This design was run with modified .lib files in place of the original ASAP7 PDK's. Gate delays, capacitances and power were changed (see the excerpt below), so these are not the results of the original ASAP7. The PDK's .lef, .gds and wire RC files are unchanged.

## config.mk

```make
export PLATFORM = asap7
export DESIGN_NAME = btb_array
export DESIGN_NICKNAME = d
export VERILOG_FILES = /design/src/rtl/btb_array.sv
export SDC_FILE = /design/constraint.sdc
export NUM_CORES = 1
export LEC_CHECK = 0
export ABC_AREA = 0
export BUFFER_PORTS_ARGS = -buffer_cell BUFx2_ASAP7_75t_R
export CAP_MARGIN = 20
export CORE_ASPECT_RATIO = 1.75
export CORE_MARGIN = 1
export CORE_UTILIZATION = 63
export CORNER = TC
export CTS_CLUSTER_DIAMETER = 25
export CTS_CLUSTER_SIZE = 20
export DETAILED_ROUTE_END_ITERATION = 8
export PLACE_DENSITY = 0.8
export SLEW_MARGIN = 20
export SYNTH_ARGS = -nofsm -noshare
export SYNTH_HDL_FRONTEND = slang
export SYNTH_SLANG_ARGS = --single-unit
export TC_NLDM_LIB_FILES = /design/modified/asap7sc7p5t_AO_RVT_TT_nldm_211120.lib /design/modified/asap7sc7p5t_INVBUF_RVT_TT_nldm_220122.lib /design/modified/asap7sc7p5t_OA_RVT_TT_nldm_211120.lib /design/modified/asap7sc7p5t_SIMPLE_RVT_TT_nldm_211120.lib /design/modified/asap7sc7p5t_SEQ_RVT_TT_nldm_220123.lib
```

## constraint.sdc

```tcl
# times in ps, capacitances in fF
create_clock -name clk_i -period 1540 [get_ports clk_i]
set_input_delay 308 -clock clk_i [delete_from_list [all_inputs] [get_ports clk_i]]
set_output_delay 308 -clock clk_i [all_outputs]
set_load 10 [all_outputs]
```

## src/rtl/btb_array.sv

```systemverilog
// Branch target buffer storage: 2-way set-associative array with per-set LRU,
// a single-entry update port driven by a pending-target holder, and a
// set-by-set flush sequencer.
module btb_array #(
  parameter int unsigned NUM_SETS = 16,
  parameter int unsigned NUM_WAYS = 2
) (
  input  logic        clk_i,
  input  logic        reset_i,
  input  logic        lookup_en_i,
  input  logic [9:0]  lookup_tag_i,
  input  logic [3:0]  lookup_set_i,
  output logic        hit_o,
  output logic [15:0] hit_target_o,
  input  logic        update_req_i,
  input  logic [9:0]  update_tag_i,
  input  logic [3:0]  update_set_i,
  input  logic [15:0] update_target_i,
  output logic        update_ack_o,
  input  logic        flush_i,
  output logic        busy_o
);

  localparam logic [3:0] LastSet = 4'(NUM_SETS - 1);

  typedef enum logic [1:0] {StIdle, StWrite, StFlush} state_e;

  state_e              state_q;
  logic [3:0]          flush_cnt_q;
  logic [NUM_WAYS-1:0] valid_q  [NUM_SETS];
  logic [9:0]          tag_q    [NUM_SETS][NUM_WAYS];
  logic [15:0]         target_q [NUM_SETS][NUM_WAYS];
  logic [NUM_SETS-1:0] lru_q;

  logic [1:0] lk_match;
  logic [1:0] up_match;
  logic       hit_way;
  logic       wr_way;
  logic       do_write;

  // Tag compare for lookup and update ports, way choice and gated outputs.
  // Outputs are masked by reset so they read idle during the reset cycle too.
  always_comb begin
    for (int w = 0; w < 2; w++) begin
      lk_match[w] = valid_q[lookup_set_i][w] && (tag_q[lookup_set_i][w] == lookup_tag_i);
      up_match[w] = valid_q[update_set_i][w] && (tag_q[update_set_i][w] == update_tag_i);
    end

    // Way 0 wins when both ways match.
    hit_way      = ~lk_match[0];
    hit_o        = ~reset_i & lookup_en_i & (state_q != StFlush) & (|lk_match);
    hit_target_o = hit_o ? target_q[lookup_set_i][hit_way] : 16'h0000;

    if (up_match[0]) begin
      wr_way = 1'b0;
    end else if (up_match[1]) begin
      wr_way = 1'b1;
    end else if (!valid_q[update_set_i][0]) begin
      wr_way = 1'b0;
    end else if (!valid_q[update_set_i][1]) begin
      wr_way = 1'b1;
    end else begin
      wr_way = lru_q[update_set_i];
    end

    // A flush arriving in the write cycle cancels the write and its ack.
    do_write     = (state_q == StWrite) & ~flush_i & ~reset_i;
    update_ack_o = do_write;
    busy_o       = ~reset_i & (state_q == StFlush);
  end

  // Control FSM: idle, one-cycle write, 16-cycle flush walk.
  always_ff @(posedge clk_i) begin
    if (reset_i) begin
      state_q     <= StIdle;
      flush_cnt_q <= '0;
    end else begin
      unique case (state_q)
        StIdle: begin
          if (flush_i) begin
            state_q     <= StFlush;
            flush_cnt_q <= '0;
          end else if (update_req_i) begin
            state_q <= StWrite;
          end
        end
        StWrite: begin
          flush_cnt_q <= '0;
          state_q     <= flush_i ? StFlush : StIdle;
        end
        StFlush: begin
          flush_cnt_q <= flush_cnt_q + 4'd1;
          if (flush_cnt_q == LastSet) begin
            state_q <= StIdle;
          end
        end
        default: state_q <= StIdle;
      endcase
    end
  end

  // Valid bits and LRU; a write's LRU update overrides a same-set hit.
  always_ff @(posedge clk_i) begin
    if (reset_i) begin
      for (int s = 0; s < NUM_SETS; s++) begin
        valid_q[s] <= '0;
      end
      lru_q <= '0;
    end else begin
      if (state_q == StFlush) begin
        valid_q[flush_cnt_q] <= '0;
      end
      if (hit_o) begin
        lru_q[lookup_set_i] <= ~hit_way;
      end
      if (do_write) begin
        valid_q[update_set_i][wr_way] <= 1'b1;
        lru_q[update_set_i]           <= ~wr_way;
      end
    end
  end

  // Tag/target payload: no reset, flush leaves it alone; valid bits qualify it.
  always_ff @(posedge clk_i) begin
    if (do_write) begin
      tag_q[update_set_i][wr_way]    <= update_tag_i;
      target_q[update_set_i][wr_way] <= update_target_i;
    end
  end

endmodule

```

## asap7_excerpts/config.mk

```make
# Some lines of asap7/config.mk
# A value set with ?= is a default, which the design's own settings replace.
export DONT_USE_CELLS          = *x1p*_ASAP7* *xp*_ASAP7*
export DONT_USE_CELLS          += SDF* ICG*
export IO_PLACER_H             ?= M4
export IO_PLACER_V             ?= M5
export MIN_ROUTING_LAYER       ?= M2
export MIN_CLK_ROUTING_LAYER   ?= M4
export MAX_ROUTING_LAYER       ?= M7
```

## asap7_excerpts/tech.lef

```lef
# Some lines of asap7/lef/asap7_tech_1x_201209.lef
LAYER M1
  TYPE ROUTING ;
  DIRECTION VERTICAL ;
  PITCH 0.036 ;
  WIDTH 0.018 ;
END M1
LAYER M2
  TYPE ROUTING ;
  DIRECTION HORIZONTAL ;
  WIDTH 0.018 ;
  PITCH 0.045 0.036 ;
END M2
LAYER M3
  TYPE ROUTING ;
  DIRECTION VERTICAL ;
  PITCH 0.036 ;
  WIDTH 0.018 ;
END M3
LAYER M4
  TYPE ROUTING ;
  DIRECTION HORIZONTAL ;
  PITCH 0.048 ;
  WIDTH 0.024 ;
END M4
LAYER M5
  TYPE ROUTING ;
  DIRECTION VERTICAL ;
  PITCH 0.048 ;
  WIDTH 0.024 ;
END M5
LAYER M6
  TYPE ROUTING ;
  DIRECTION HORIZONTAL ;
  PITCH 0.064 ;
  WIDTH 0.032 ;
END M6
LAYER M7
  TYPE ROUTING ;
  DIRECTION VERTICAL ;
  PITCH 0.064 ;
  WIDTH 0.032 ;
  TYPE ROUTING ;
  DIRECTION VERTICAL ;
END M7
# Some lines of asap7/lef/asap7sc7p5t_28_R_1x_220121a.lef
SITE asap7sc7p5t
  CLASS CORE ;
  SIZE 0.054 BY 0.270 ;
END asap7sc7p5t
```

## asap7_excerpts/setRC.tcl

```tcl
# Some lines of asap7/setRC.tcl
# kohm/um and fF/um, for estimates until the routed wires are extracted.
set_layer_rc -layer M2 -resistance 4.62311E-02 -capacitance 1.84542E-01
set_layer_rc -layer M3 -resistance 3.63251E-02 -capacitance 1.53955E-01
set_layer_rc -layer M4 -resistance 2.03083E-02 -capacitance 1.89434E-01
set_layer_rc -layer M5 -resistance 1.93005E-02 -capacitance 1.71593E-01
set_layer_rc -layer M6 -resistance 1.18619E-02 -capacitance 1.76146E-01
set_layer_rc -layer M7 -resistance 1.25311E-02 -capacitance 1.47030E-01
set_wire_rc -signal -resistance 3.23151E-02 -capacitance 1.73323E-01
set_wire_rc -clock -resistance 5.13971E-02 -capacitance 1.44549E-01
```

## asap7_excerpts/modified/cells.lib

```liberty
/* modified .lib (not the original values) */
/* An excerpt, not the whole library; the values are the modified ones that the flow read. Cells:
   for some kinds of gate, the type with the most total area after synthesis of run 1. It also
   covers part of the worst setup path after layout of run 1. Some of that path's arcs have their
   delay table, with only the index points near the path's slews and loads. Where several tables fit
   an arc's edges, the slowest sets its delay; tables that set no delay on this path are left out.
   Further tables are examples, with their first few index points only. All files have the units and
   conditions of the first. Everything else is left out. */
/* /design/modified/asap7sc7p5t_AO_RVT_TT_nldm_211120.lib (modified) */
library (asap7sc7p5t_AO_RVT_TT_nldm_211120) {
  delay_model : table_lookup;
  capacitive_load_unit (1,ff);
  leakage_power_unit : "1pW";
  time_unit : "1ps";
  voltage_unit : "1V";
  input_threshold_pct_fall : 50;
  input_threshold_pct_rise : 50;
  nom_voltage : 0.7;
  output_threshold_pct_fall : 50;
  output_threshold_pct_rise : 50;
  slew_lower_threshold_pct_fall : 10;
  slew_lower_threshold_pct_rise : 10;
  slew_upper_threshold_pct_fall : 90;
  slew_upper_threshold_pct_rise : 90;
  lu_table_template (delay_template_7x7_x1) {
    variable_1 : input_net_transition;
    variable_2 : total_output_net_capacitance;
  }
  power_lut_template (power_template_7x7_x1) {
    variable_1 : input_transition_time;
    variable_2 : total_output_net_capacitance;
  }
  cell (AO21x1_ASAP7_75t_R) {
    area : 0.08748;
    leakage_power () {
      value : 124.973;
    }
    pin (Y) {
      direction : output;
      function : "(A1 * A2) + (B)";
      internal_power () {
        related_pin : "B";
        when : "(!A1 * !A2)";
        rise_power (power_template_7x7_x1) {
          index_1 ("5, 10");
          index_2 ("0.72, 1.44, 2.88");
          values ( \
            "0.143522, 0.149279, 0.153992", \
            "0.137615, 0.143047, 0.147933" \
          );
        }
      }
    }
    pin (A1) {
      direction : input;
      capacitance : 0.739513;
      rise_capacitance : 0.739513;
      fall_capacitance : 0.728147;
    }
    pin (A2) {
      direction : input;
      capacitance : 0.758127;
      rise_capacitance : 0.758127;
      fall_capacitance : 0.757581;
    }
    pin (B) {
      direction : input;
      capacitance : 0.75908;
      rise_capacitance : 0.750798;
      fall_capacitance : 0.75908;
    }
  }
  cell (AOI221x1_ASAP7_75t_R) {
    area : 0.20412;
    pin (Y) {
      direction : output;
      function : "(!A1 * !B1 * !C) + (!A1 * !B2 * !C) + (!A2 * !B1 * !C) + (!A2 * !B2 * !C)";
      timing () {
        related_pin : "C";
        timing_sense : negative_unate;
        timing_type : combinational;
        when : "(A1 * !A2 * B1 * !B2)";
        cell_rise (delay_template_7x7_x1) {
          index_1 ("20, 40, 80");
          index_2 ("1.44, 2.88, 5.76");
          values ( \
            "36.9334, 51.475, 81.0196", \
            "46.6935, 62.656, 91.9798", \
            "59.6633, 80.6496, 113.632" \
          );
        }
      }
    }
    pin (A1) {
      direction : input;
      capacitance : 1.17343;
      rise_capacitance : 1.15121;
      fall_capacitance : 1.17343;
    }
    pin (A2) {
      direction : input;
      capacitance : 1.11116;
      rise_capacitance : 1.09963;
      fall_capacitance : 1.11116;
    }
    pin (B1) {
      direction : input;
      capacitance : 1.17301;
      rise_capacitance : 1.15646;
      fall_capacitance : 1.17301;
    }
    pin (B2) {
      direction : input;
      capacitance : 1.11867;
      rise_capacitance : 1.11042;
      fall_capacitance : 1.11867;
    }
    pin (C) {
      direction : input;
      capacitance : 1.15611;
      rise_capacitance : 1.15611;
      fall_capacitance : 1.15513;
    }
  }
}
/* /design/modified/asap7sc7p5t_INVBUF_RVT_TT_nldm_220122.lib (modified) */
library (asap7sc7p5t_INVBUF_RVT_TT_nldm_211120) {
  lu_table_template (delay_template_7x7_x1) {
    variable_1 : input_net_transition;
    variable_2 : total_output_net_capacitance;
  }
  cell (BUFx2_ASAP7_75t_R) {
    area : 0.0729;
    leakage_power () {
      value : 151.433;
    }
    pin (Y) {
      direction : output;
      function : "A";
      timing () {
        related_pin : "A";
        timing_sense : positive_unate;
        timing_type : combinational;
        cell_fall (delay_template_7x7_x1) {
          index_1 ("20, 40");
          index_2 ("5.76, 11.52, 23.04");
          values ( \
            "40.0194, 52.2452, 75.8205", \
            "48.3821, 60.5293, 83.9996" \
          );
        }
      }
    }
    pin (A) {
      direction : input;
      capacitance : 0.694563;
      rise_capacitance : 0.694563;
      fall_capacitance : 0.694499;
    }
  }
  cell (BUFx6f_ASAP7_75t_R) {
    area : 0.1458;
    pin (Y) {
      direction : output;
      function : "A";
      timing () {
        related_pin : "A";
        timing_sense : positive_unate;
        timing_type : combinational;
        cell_fall (delay_template_7x7_x1) {
          index_1 ("80, 160");
          index_2 ("11.52, 23.04, 46.08");
          values ( \
            "52.7184, 61.3879, 77.4799", \
            "67.6211, 76.6833, 92.8691" \
          );
        }
      }
    }
    pin (A) {
      direction : input;
      capacitance : 1.56373;
      rise_capacitance : 1.5622;
      fall_capacitance : 1.56373;
    }
  }
  cell (INVx1_ASAP7_75t_R) {
    area : 0.04374;
    leakage_power () {
      value : 53.7167;
    }
    pin (Y) {
      direction : output;
      function : "!A";
    }
    pin (A) {
      direction : input;
      capacitance : 0.787309;
      rise_capacitance : 0.787309;
      fall_capacitance : 0.786952;
    }
  }
  cell (INVx3_ASAP7_75t_R) {
    area : 0.0729;
    pin (Y) {
      direction : output;
      function : "!A";
      timing () {
        related_pin : "A";
        timing_sense : negative_unate;
        timing_type : combinational;
        cell_fall (delay_template_7x7_x1) {
          index_1 ("40, 80, 160");
          index_2 ("11.52, 23.04");
          values ( \
            "48.9956, 71.3259", \
            "66.1637, 95.068", \
            "89.1522, 129.121" \
          );
        }
      }
    }
    pin (A) {
      direction : input;
      capacitance : 2.24391;
      rise_capacitance : 2.24249;
      fall_capacitance : 2.24391;
    }
  }
}
/* /design/modified/asap7sc7p5t_OA_RVT_TT_nldm_211120.lib (modified) */
library (asap7sc7p5t_OA_RVT_TT_nldm_211120) {
  lu_table_template (delay_template_7x7_x1) {
    variable_1 : input_net_transition;
    variable_2 : total_output_net_capacitance;
  }
  power_lut_template (power_template_7x7_x1) {
    variable_1 : input_transition_time;
    variable_2 : total_output_net_capacitance;
  }
  cell (OA211x2_ASAP7_75t_R) {
    area : 0.11664;
    leakage_power () {
      value : 158.446;
    }
    pin (Y) {
      direction : output;
      function : "(A1 * B * C) + (A2 * B * C)";
      timing () {
        related_pin : "C";
        timing_sense : positive_unate;
        timing_type : combinational;
        when : "(A1 * A2 * B)";
        cell_fall (delay_template_7x7_x1) {
          index_1 ("20, 40, 80");
          index_2 ("1.44, 2.88");
          values ( \
            "70.3137, 77.1174", \
            "83.1226, 89.9163", \
            "107.032, 113.937" \
          );
        }
      }
      internal_power () {
        related_pin : "C";
        when : "(!A1 * A2 * B)";
        rise_power (power_template_7x7_x1) {
          index_1 ("5, 10");
          index_2 ("1.44, 2.88, 5.76");
          values ( \
            "0.155083, 0.160177, 0.166686", \
            "0.153459, 0.158668, 0.165623" \
          );
        }
      }
    }
    pin (A1) {
      direction : input;
      capacitance : 0.629639;
      rise_capacitance : 0.623229;
      fall_capacitance : 0.629639;
    }
    pin (A2) {
      direction : input;
      capacitance : 0.666811;
      rise_capacitance : 0.66648;
      fall_capacitance : 0.666811;
    }
    pin (B) {
      direction : input;
      capacitance : 0.508017;
      rise_capacitance : 0.508017;
      fall_capacitance : 0.499938;
    }
    pin (C) {
      direction : input;
      capacitance : 0.521746;
      rise_capacitance : 0.521746;
      fall_capacitance : 0.510654;
    }
  }
}
/* /design/modified/asap7sc7p5t_SIMPLE_RVT_TT_nldm_211120.lib (modified) */
library (asap7sc7p5t_SIMPLE_RVT_TT_nldm_211120) {
  lu_table_template (delay_template_7x7_x1) {
    variable_1 : input_net_transition;
    variable_2 : total_output_net_capacitance;
  }
  cell (AND3x1_ASAP7_75t_R) {
    area : 0.08748;
    leakage_power () {
      value : 109.828;
    }
    pin (Y) {
      direction : output;
      function : "(A * B * C)";
    }
    pin (A) {
      direction : input;
      capacitance : 0.784374;
      rise_capacitance : 0.783506;
      fall_capacitance : 0.784374;
    }
    pin (B) {
      direction : input;
      capacitance : 0.73551;
      rise_capacitance : 0.73551;
      fall_capacitance : 0.719664;
    }
    pin (C) {
      direction : input;
      capacitance : 0.734546;
      rise_capacitance : 0.734546;
      fall_capacitance : 0.717238;
    }
  }
  cell (AND4x1_ASAP7_75t_R) {
    area : 0.10206;
    pin (Y) {
      direction : output;
      function : "(A * B * C * D)";
      timing () {
        related_pin : "D";
        timing_sense : positive_unate;
        timing_type : combinational;
        cell_fall (delay_template_7x7_x1) {
          index_1 ("40, 80");
          index_2 ("0.72, 1.44");
          values ( \
            "35.0108, 38.6254", \
            "45.2526, 49.0747" \
          );
        }
      }
    }
    pin (A) {
      direction : input;
      capacitance : 0.790845;
      rise_capacitance : 0.789306;
      fall_capacitance : 0.790845;
    }
    pin (B) {
      direction : input;
      capacitance : 0.734853;
      rise_capacitance : 0.734853;
      fall_capacitance : 0.719755;
    }
    pin (C) {
      direction : input;
      capacitance : 0.730574;
      rise_capacitance : 0.730574;
      fall_capacitance : 0.713;
    }
    pin (D) {
      direction : input;
      capacitance : 0.755146;
      rise_capacitance : 0.755146;
      fall_capacitance : 0.737887;
    }
  }
  cell (NAND2x1_ASAP7_75t_R) {
    area : 0.08748;
    leakage_power () {
      value : 77.5502;
    }
    pin (Y) {
      direction : output;
      function : "(!A) + (!B)";
      timing () {
        related_pin : "A";
        timing_sense : negative_unate;
        timing_type : combinational;
        cell_rise (delay_template_7x7_x1) {
          index_1 ("5, 10, 20");
          index_2 ("0.72, 1.44");
          values ( \
            "12.6601, 16.2764", \
            "14.7528, 18.4879", \
            "19.2159, 22.8805" \
          );
        }
      }
    }
    pin (A) {
      direction : input;
      capacitance : 0.891165;
      rise_capacitance : 0.891165;
      fall_capacitance : 0.858574;
    }
    pin (B) {
      direction : input;
      capacitance : 0.891298;
      rise_capacitance : 0.889959;
      fall_capacitance : 0.891298;
    }
  }
  cell (NOR2x1_ASAP7_75t_R) {
    area : 0.08748;
    leakage_power () {
      value : 87.8072;
    }
    pin (Y) {
      direction : output;
      function : "(!A * !B)";
      timing () {
        related_pin : "A";
        timing_sense : negative_unate;
        timing_type : combinational;
        cell_rise (delay_template_7x7_x1) {
          index_1 ("5, 10");
          index_2 ("0.72, 1.44, 2.88");
          values ( \
            "13.5794, 17.6844, 25.7713", \
            "15.7793, 19.9168, 28.0457" \
          );
        }
      }
    }
    pin (A) {
      direction : input;
      capacitance : 1.31178;
      rise_capacitance : 1.2625;
      fall_capacitance : 1.31178;
    }
    pin (B) {
      direction : input;
      capacitance : 1.33251;
      rise_capacitance : 1.33251;
      fall_capacitance : 1.32927;
    }
  }
  cell (OR3x1_ASAP7_75t_R) {
    area : 0.08748;
    leakage_power () {
      value : 109.653;
    }
    pin (Y) {
      direction : output;
      function : "(A) + (B) + (C)";
      timing () {
        related_pin : "B";
        timing_sense : positive_unate;
        timing_type : combinational;
        cell_fall (delay_template_7x7_x1) {
          index_1 ("20, 40");
          index_2 ("1.44, 2.88");
          values ( \
            "64.6145, 75.7118", \
            "73.0744, 84.2628" \
          );
        }
      }
    }
    pin (A) {
      direction : input;
      capacitance : 0.822198;
      rise_capacitance : 0.822198;
      fall_capacitance : 0.819283;
    }
    pin (B) {
      direction : input;
      capacitance : 0.768756;
      rise_capacitance : 0.753023;
      fall_capacitance : 0.768756;
    }
    pin (C) {
      direction : input;
      capacitance : 0.769154;
      rise_capacitance : 0.751952;
      fall_capacitance : 0.769154;
    }
  }
  cell (XNOR2x2_ASAP7_75t_R) {
    area : 0.16038;
    leakage_power () {
      value : 193.96;
    }
    pin (Y) {
      direction : output;
      function : "(A * B) + (!A * !B)";
      timing () {
        related_pin : "A";
        timing_sense : positive_unate;
        timing_type : combinational;
        when : "B";
        cell_rise (delay_template_7x7_x1) {
          index_1 ("5, 10, 20");
          index_2 ("1.44, 2.88");
          values ( \
            "32.3989, 37.8667", \
            "34.1072, 39.5743", \
            "37.4333, 42.8823" \
          );
        }
      }
    }
    pin (A) {
      direction : input;
      capacitance : 1.11855;
      rise_capacitance : 1.11365;
      fall_capacitance : 1.11855;
    }
    pin (B) {
      direction : input;
      capacitance : 1.0814;
      rise_capacitance : 1.0814;
      fall_capacitance : 0.961135;
    }
  }
}
/* /design/modified/asap7sc7p5t_SEQ_RVT_TT_nldm_220123.lib (modified) */
library (asap7sc7p5t_SEQ_RVT_TT_nldm_220123) {
  lu_table_template (delay_template_7x7) {
    variable_1 : input_net_transition;
    variable_2 : total_output_net_capacitance;
  }
  power_lut_template (passive_power_template_7x1) {
    variable_1 : input_transition_time;
  }
  cell (DFFHQNx1_ASAP7_75t_R) {
    area : 0.2916;
    leakage_power () {
      value : 202.169;
    }
    pin (QN) {
      direction : output;
      function : "IQN";
      timing () {
        related_pin : "CLK";
        timing_sense : non_unate;
        timing_type : rising_edge;
        cell_rise (delay_template_7x7) {
          index_1 ("5, 10");
          index_2 ("0.72, 1.44");
          values ( \
            "58.607, 64.6981", \
            "60.7641, 66.8621" \
          );
        }
      }
    }
    pin (CLK) {
      direction : input;
      capacitance : 0.617157;
      rise_capacitance : 0.616807;
      fall_capacitance : 0.617157;
      internal_power () {
        when : "(!D * !QN)";
        fall_power (passive_power_template_7x1) {
          index_1 ("5, 10, 20");
          values ( \
            "0.631221, 0.627446, 0.620957" \
          );
        }
      }
    }
    pin (D) {
      direction : input;
      capacitance : 0.726469;
      rise_capacitance : 0.726469;
      fall_capacitance : 0.722418;
    }
    ff (IQN,IQNN) {
      clocked_on : "CLK";
      next_state : "!D";
    }
  }
}
```

# results with the modified .lib
* Yosys cells after proc, flatten, opt, wreduce, memory -nomap -nowiden *
Memories as Yosys holds them, arrays and structs flattened.
Index checks and enable logic that the tools add are counted.

storage, ports and cells
  flip-flop bits (word level) = 22
  RAM bits = 864
  input bits = 49
  output and inout port bits = 19
  word-level logic and storage cells = 102
  memories = 3

memory list
  memory    depth  width  rd ports  clocked after memory_dff  wr ports  line  text
  target_q  16     32     1         0                         1         32    logic [15:0] target_q [NUM_SETS][NUM_WAYS];
  tag_q     16     20     2         0                         1         31    logic [9:0] tag_q [NUM_SETS][NUM_WAYS];
  valid_q   16     2      2         0                         16        30    logic [NUM_WAYS-1:0] valid_q [NUM_SETS];

operators by class
  add/subtract/negate cells = 1
  magnitude comparators = 9
  equal/unequal tests = 11
  muxes and demuxes = 48
  bitwise logic cells = 12
  reductions and logical operators = 15

operator list
  operator                                              number
  two-way mux 16 bit                                    8
  == test 10 bit                                        4
  bitwise mux 16 bit                                    2
  two-way mux 32 bit                                    1
  two-way mux 20 bit                                    1
  demux 16 bit (select 1 bit)                           1
  two-way mux 1 bit                                     16
  two-way mux 2 bit                                     8
  two-way mux 4 bit                                     3
  one-hot mux 4 bit (3 select lines)                    1
  demux 10 bit (select 1 bit)                           1
  < comparator 4 x 5 -> 1 bit (second input constant)   2
  two-way mux 10 bit                                    1
  demux 1 bit (select 4 bit)                            2
  >= comparator 4 x 1 -> 1 bit (second input constant)  2
  logical AND 1 bit                                     8
  AND 1 bit                                             6
  != test 2 bit (second input constant)                 3
  one-hot mux 2 bit (3 select lines)                    1
  OR reduction 2 bit                                    3
  adder 4 x 1 -> 4 bit (second input constant)          1
  binary-select mux 1 bit (select 4 bit)                1
  == test 4 bit (second input constant)                 1
  >= comparator 2 bit (second input constant)           2
  12 further kinds                                      17

* Logic depth before layout (Yosys ltp) *
Gate-level depths: netlist of run 1.

  word-level depth = 13
  mapped depth = 18
  gate-level depth less buffers = 10

* Worst setup path after synthesis of run 1 *
No wires, ideal clock.

  path kind = in2out
  start point = input lookup_set_i[0]
  end point = output hit_target_o[10]
  data arrival time = 1131.6 ps
  required time = 1232.0 ps
  path slack = 100.4 ps
  cell stages on the path = 15
  buffers on the path = 6
  cells stage by stage = BUFx2 INVx1 BUFx2 BUFx2 BUFx2 OA211x2 OR3x1 AND3x1 OAI21x1 AOI221x1 AO32x1 BUFx2 AND2x2 BUFx2 OA211x2

between the ends
  elaborated cells between the ends (all ways) = 15
  those cells by class = eq/ne: 2; mux: 4; bitwise: 3; reduce/logical: 3; memory: 3

RTL lines
  what                  line  text
  start, declared       12    input logic [3:0] lookup_set_i,
  memory (16 x 20 bit)  --
  == test 10 bit        45    lk_match[w] = valid_q[lookup_set_i][w] && (tag_q[lookup_set_i][w] == lookup_tag_i);
  logical AND 1 bit     45
  OR reduction 2 bit *  51    hit_o = ~reset_i & lookup_en_i & (state_q != StFlush) & (|lk_match);
  AND 1 bit *           51
  via hit_o             13    output logic hit_o,
  two-way mux 16 bit *  52    hit_target_o = hit_o ? target_q[lookup_set_i][hit_way] : 16'h0000;
  end, declared         14    output logic [15:0] hit_target_o,

The timed path passes the listed nets; every way through them passes the cells marked *. The select of a mux whose other input is x is not followed.

* Worst setup path after layout of run 1 *
  start point = input lookup_set_i[0]
  end point = output hit_target_o[3]

between the ends
  cells in the longest elaborated chain, start to end = 9
  elaborated cells between the ends (all ways) = 15
  those cells by class = eq/ne: 2; mux: 4; bitwise: 3; reduce/logical: 3; memory: 3

RTL lines
  what                                                    line  text
  memory (16 x 20 bit)                                    --
  == test 10 bit                                          45
  logical AND 1 bit                                       45
  NOT 1 bit                                               50    hit_way = ~lk_match[0];
  NOT 1 -> 2 bit (not written as such)                    52
  two-way mux 16 bit (not written as such) (3 in series)  52
  two-way mux 16 bit *                                    52

Every way passes the cells marked *; elsewhere a longest branch is shown, timed or not. The select of a mux whose other input is x is not followed.

* Use of the excerpt's cells after synthesis of run 1 *
cells by type
  cell type         number  area (µm²)
  DFFHQNx1          886     258.358
  AO21x1            828     72.433
  OA211x2           601     70.101
  NAND2x1           609     53.275
  AND3x1            507     44.352
  BUFx2             554     40.387
  INVx1             780     34.117
  OR3x1             351     30.705
  NOR2x1            67      5.861
  XNOR2x2           27      4.330
  AND4x1            18      1.837
  BUFx6f            3       0.437
  AOI221x1          1       0.204
  other types (24)  835     91.169
  all cells         6067    707.567

* Slew, load and delay along the final worst setup path of run 1 *
Extracted parasitics: loads include the wires, and delays are computed at the effective capacitance, not at the whole load.

start of the path
  path kind = in2out
  arrival at the input port = 308.0 ps

arcs
  cell type  arc      edge in and out  wire delay to the input (ps)  slew at the input (ps)  output load (fF)  arc delay (ps)
  BUFx6f     A to Y   rise to rise     0.4                           1.3                     38.69             39.7
  INVx5      A to Y   rise to fall     9.3                           89.5                    28.58             81.0
  BUFx6f     A to Y   fall to fall     1.0                           109.2                   11.92             57.3
  OA211x2    C to Y   fall to fall     3.1                           29.7                    0.85              73.7
  OR3x1      B to Y   fall to fall     0.1                           22.2                    2.09              70.5
  AND4x1     D to Y   fall to fall     0.1                           44.0                    0.83              36.6
  OR4x1      D to Y   fall to fall     0.1                           16.4                    2.47              88.8
  AOI221x1   C to Y   fall to rise     0.8                           52.4                    3.91              78.8
  AND5x1     E to Y   rise to rise     0.8                           117.5                   2.28              74.1
  BUFx3      A to Y   rise to rise     0.5                           39.2                    18.07             55.6
  INVx3      A to Y   rise to fall     5.2                           80.1                    21.21             88.4
  OA211x2    A1 to Y  fall to fall     3.2                           121.6                   1.14              90.2
  BUFx2      A to Y   fall to fall     0.1                           27.3                    10.20             51.8

end of the path
  data arrival time = 1220.3 ps
  required time = 1232.0 ps
  path slack = 11.7 ps

# results with the modified .lib
==> results.json, run 1 <==
{
  "cts_hold_buf": 0,
  "grt_pass1_vias": 48750,
  "worstSkewPairLatency_ps": 131,
  "place_congestion": 0.6385,
  "rrSetupSlack_ps": 420,
  "cts_max_path_buffers": 3,
  "synth_nets": 6116,
  "powerDensity_nw_per_um2": 2360,
  "clkSlewWorstSetupHoldPaths_ps": 22,
  "multi_input_area_sq_um": 369.8,
  "overflow": 0,
  "cts_buffers": 50,
  "slew_viol_final": 0,
  "vias_per_cell": 9.058,
  "wirelength_mm": 19.64,
  "vias": 56000,
  "postCtsSetupBuffers": 0,
  "max_freq_mhz": 654.3,
  "io_pins": 68,
  "grt_use_total": 0.1799,
  "layout_commonest_cell": "DFFHQNx1",
  "path_max_fanout": 35,
  "start_util": 0.6362,
  "die_area_sq_um": 1266,
  "rows": 163,
  "hold_violations": 0,
  "finalCriticalPeriod_ps": 1528,
  "ys_types": 37,
  "netlist_area_sq_um": 707.6,
  "ys_seq_area_frac": 0.3651,
  "comb_power_share": 0.146,
  "drive_above_1_share": 0.2546,
  "maxCapViolations": 0,
  "die_y_um": 46.33,
  "tightest_slew_ps": 310.0,
  "dieWidth_um": 27.33,
  "fin_total_pwr_mw": 1.710,
  "synth-async-reset-ratio": 0,
  "seqPwrFrac": 0.460,
  "num-nets-final": 5822,
  "yosys_warnings": 1,
  "synth_top_area_cell": "DFFHQNx1",
  "drc": 0,
  "leakage_nw": 716.6,
  "post-route-period-util": 0.9924,
  "syn-instance-count": 6067,
  "final_util": 0.6516,
  "grt_max_degree": 101,
  "coreArea_sq_um": 1112,
  "drt-initial-drc-count": 1660,
  "arrival_ps": 1220,
  "cts_tree": "done",
  "worst_hold_slack_ps": 84.04,
  "max-vdd-ir-drop_uv": 1857,
  "worstSetupPathType": "in2out",
  "rsz0062_at_grt": "false",
  "clock_skew_ps": 15.94,
  "grt_first_pass_wirelength_mm": 28.33,
  "seq_area_sq_um": 258.4,
  "cts-root-buf": "BUFx16f",
  "io_buffer_count": 67,
  "post_drt_wl_per_cell_um": 3.177,
  "avgSynthCellArea_sq_um": 0.1166,
  "start_kind": "input port",
  "end_kind": "output pin",
  "p_sw_frac": 0.2668,
  "cts_sinks": 886,
  "final_cell_mix": "886 x DFFHQNx1, 828 x AO21x1, 770 x INVx1",
  "hold_path_class": "reg2reg",
  "outcome": "complete, no violations",
  "yosys_register_bits": 886,
  "num_antenna_cells": 0,
  "synth_top_area_frac": 0.3651,
  "fillers": 6137,
  "htree_num_levels": 2,
  "power.clock.fraction": 0.394,
  "ys_top_cells_by_area": "DFFHQNx1 37%, AO21x1 10%, OA211x2 9.9%, NAND2x1 7.5%, AND3x1 6.3%",
  "syn_to_final_growth_pct": 2.421,
  "p_int_mw": 1.253,
  "fin_setup_tns_ps": 0,
  "crit_required_ps": 1232,
  "synth_flop_cell": "DFFHQNx1",
  "drt_pre_antenna_iters": 5,
  "relSlewSlack": 0.03118,
  "antenna_left": 0,
  "switching_power_mw": 0.4563,
  "dpl.hpwl_mm": 12.30,
  "final-setup-viol-count": 0
}
## logic make-up after synthesis
group                     share of synthesized area
and+or+nand+nor                              0.2106
DFF                                          0.3651
xor gates and xnor gates                   0.007933
buffers and inverters                        0.1123
AOI/OAI and AO/OA                            0.3041
## critical path, cell delays in order
cell      delay [ps]
BUFx6f            40
INVx5             81
BUFx6f            57
OA211x2           74
OR3x1             71
AND4x1            37
OR4x1             89
AOI221x1          79
AND5x1            74
BUFx3             56
INVx3             88
OA211x2           90
BUFx2             52
## synth_stat cells (all sizes together), types with 9 or more instances
cell type / count
AND2: 40
AND3: 507
AND4: 18
AO21: 828
AO32: 20
AOI21: 111
AOI211: 18
BUF: 606
DFFHQN: 886
INV: 781
NAND2: 615
NOR2: 83
OA21: 430
OA211: 601
OA33: 9
OAI21: 57
OR3: 351
OR4: 29
XNOR2: 27
## final timing paths
kind                                              from                   endpoint  cells past startpoint
worst max-delay path                   lookup_set_i[0]            hit_target_o[3]                     13
worst min-delay path            tag_q[7][19]$_DFFE_PP_     tag_q[7][19]$_DFFE_PP_                      1
worst max register to register  tag_q[11][5]$_DFFE_PP_  target_q[8][23]$_DFFE_PP_                     12
worst min register to register  tag_q[7][19]$_DFFE_PP_     tag_q[7][19]$_DFFE_PP_                      1
## power by group through the flow
stage / registers (mW) / logic, mW / clock network (mW)
after floorplan: 0.817 / 0.218 / 0
after global placement: 0.818 / 0.243 / 0
after detailed placement: 0.819 / 0.244 / 0
after CTS: 0.787 / 0.244 / 0.671
after global routing: 0.787 / 0.255 / 0.690
final: 0.786 / 0.250 / 0.674
## cell type report
type | count | share of cell area
inverters | 781 | 0.04764
repair buffers | 260 | 0.03815
flip-flops and latches | 886 | 0.3565
well taps | 408 | 0.01642
clock inverters | 3 | 0.001650
multi-input cells | 3794 | 0.5103
clock buffers | 50 | 0.02937
## repair_timing
action | CTS | global route
setup endpoints to repair | 16 | 16
gates resized for setup | 1 | 1
gates cloned | 0 | 0
## sequential cells by signal, indices dropped and copies added (netlist names)
name         cells
state_q          2
valid_q         32
flush_cnt_q      4
target_q       512
tag_q          320
lru_q           16
## routing by layer
metal | track usage | routed length, um
M2 | 0.3757 | 5479
M3 | 0.4073 | 10400
M4 | 0.03471 | 2921
M5 | 0.04884 | 824
M6 | 0 | 4
M7 | 0.0008681 | 11
## through the flow
stage	setup WS, ps	std cells	area, sq um
after floorplan	100.4	6067	707.6
after global placement	-1.449	6098	697.0
after detailed placement	-1.949	6110	698.9
after CTS	22.27	6163	721.4
after global routing	0.5163	6182	724.7
final	11.72	6182	724.7
Note: power is estimated with default switching activity, not from simulation.
==> run 2: changes to the inputs <==
CORE_ASPECT_RATIO = not set   (was 1.75)
# results with the modified .lib
==> results.json, run 2 (synthesis gave the netlist of run 1 again) <==
{
  "arrival_ps": 1203,
  "io_pins": 68,
  "finalCriticalPeriod_ps": 1511,
  "slew_viol_final": 0,
  "clock_skew_ps": 19.67,
  "tightest_slew_ps": 267.3,
  "path_max_fanout": 25,
  "seq_area_sq_um": 258.4,
  "leakage_nw": 707.6,
  "drt_pre_antenna_iters": 6,
  "outcome": "complete, no violations",
  "use_m3": 0.3696,
  "vias_per_cell": 9.221,
  "start_kind": "input port",
  "grtUsagem4": 0.05063,
  "max_freq_mhz": 661.9,
  "coreArea_sq_um": 1112,
  "globalRoutem2Util": 0.4159,
  "drive_above_1_share": 0.2573,
  "final_util": 0.6451,
  "clkSlewWorstSetupHoldPaths_ps": 24,
  "wirelength_mm": 19.80,
  "vias": 56270,
  "num_antenna_cells": 0,
  "hold_path_class": "reg2reg",
  "rsz0062_at_grt": "false",
  "fillers": 5776,
  "layout_commonest_cell": "DFFHQNx1",
  "fin_setup_tns_ps": 0,
  "grt_max_degree": 161,
  "fin_total_pwr_mw": 1.595,
  "post-route-period-util": 0.9811,
  "grt_first_pass_wirelength_mm": 28.34,
  "start_util": 0.6364,
  "cts_sinks": 886,
  "maxCapViolations": 0,
  "cts-root-buf": "BUFx8",
  "place_congestion": 0.6441,
  "rrSetupSlack_ps": 330,
  "drc": 0,
  "largest_reg_flops": 512,
  "cts_max_path_buffers": 3,
  "cts_tree": "done",
  "power.clock.fraction": 0.349,
  "seqPwrFrac": 0.493,
  "busiest_layer": "M2",
  "antenna_left": 0,
  "comb_power_share": 0.159,
  "top_register": "target_q",
  "p_int_mw": 1.139,
  "crit_required_ps": 1232,
  "syn_to_final_growth_pct": 1.377,
  "cts_resized": 0,
  "hold_violations": 0,
  "overflow": 0,
  "final-setup-viol-count": 0,
  "dpl.hpwl_mm": 12.50,
  "relSlewSlack": 0.1647,
  "worstSkewPairLatency_ps": 155,
  "post_drt_wl_per_cell_um": 3.244,
  "powerDensity_nw_per_um2": 2224,
  "grt_use_total": 0.1803,
  "reg.largest.list": "target_q: 512 flops, tag_q: 320 flops, valid_q: 32 flops",
  "max-vdd-ir-drop_uv": 1454,
  "num-nets-final": 5842,
  "io_buffer_count": 67,
  "htree_num_levels": 2,
  "cts_buffers": 50,
  "dieWidth_um": 35.51,
  "die_area_sq_um": 1261,
  "switching_power_mw": 0.4557,
  "multi_input_area_sq_um": 369.8,
  "postCtsSetupBuffers": 0,
  "end_kind": "output pin",
  "drt-initial-drc-count": 1981,
  "p_sw_frac": 0.2856,
  "cts_hold_buf": 0,
  "grt_pass1_vias": 47720,
  "final_cell_mix": "886 x DFFHQNx1, 828 x AO21x1, 770 x INVx1",
  "rows": 123,
  "die_y_um": 35.51,
  "worstSetupPathType": "in2out"
}
-- run 2: cell types whose count changed in the layout (fill, tap and decap cells not counted), sizes merged --
cell / delta
BUF: +21
-- run 2: worst paths after layout --
path                                                   from                         end  depth (start not counted)
worst min-delay path                tag_q[15][10]$_DFFE_PP_     tag_q[15][10]$_DFFE_PP_                          1
worst max register to register  valid_q[1][1]$_SDFFCE_PN0P_  target_q[11][30]$_DFFE_PP_                         15
worst min register to register      tag_q[15][10]$_DFFE_PP_     tag_q[15][10]$_DFFE_PP_                          1
worst max-delay path                        lookup_set_i[0]            hit_target_o[14]                         13
-- run 2: final cells by class --
cell class,instances,area share
Clock buffer,51,0.02179
Clock inverter,3,0.001585
Timing Repair Buffer,280,0.04033
Sequential cell,886,0.3602
Inverter,781,0.04807
Tap cell,308,0.01252
Multi-Input combinational cell,3794,0.5155
-- run 2: critical path: stages --
cell and delay (ps):
BUFx6f 21, BUFx3 58, NOR2x1 92, OA211x2 116, AO21x1 48, OR4x1 81
AND5x1 43, OA211x2 66, AND4x1 31, AO32x2 73, AND2x2 66, OA211x2 116
BUFx2 52
-- run 2: power by group through the flow --
stage	Combinational (mW)	Sequential [mW]	Clock, mW
2_1_floorplan	0.218	0.817	0
3_3_place_gp	0.244	0.818	0
3_5_place_dp	0.245	0.818	0
4_1_cts	0.245	0.786	0.551
5_1_grt	0.258	0.787	0.571
6_report	0.253	0.786	0.556
-- run 2: stage by stage --
step	setup WS, ps	cells	instance area [sq um]	hold slack [ps]
final	29.09	6103	717.3	84.03
after detailed placement	63.67	6033	697.6	83.99
after CTS	57.01	6087	714.3	83.88
after global routing	28.54	6103	717.3	85.81
after floorplan	100.4	6067	707.6	81.83
after global placement	63.42	6023	696.1	83.15
-- run 2: routing by layer --
metal  wire [um]  share of wire
M2          5927           0.30
M3          9517           0.48
M4          3565           0.18
M5           701          0.035
M6            60         0.0030
M7            24         0.0012
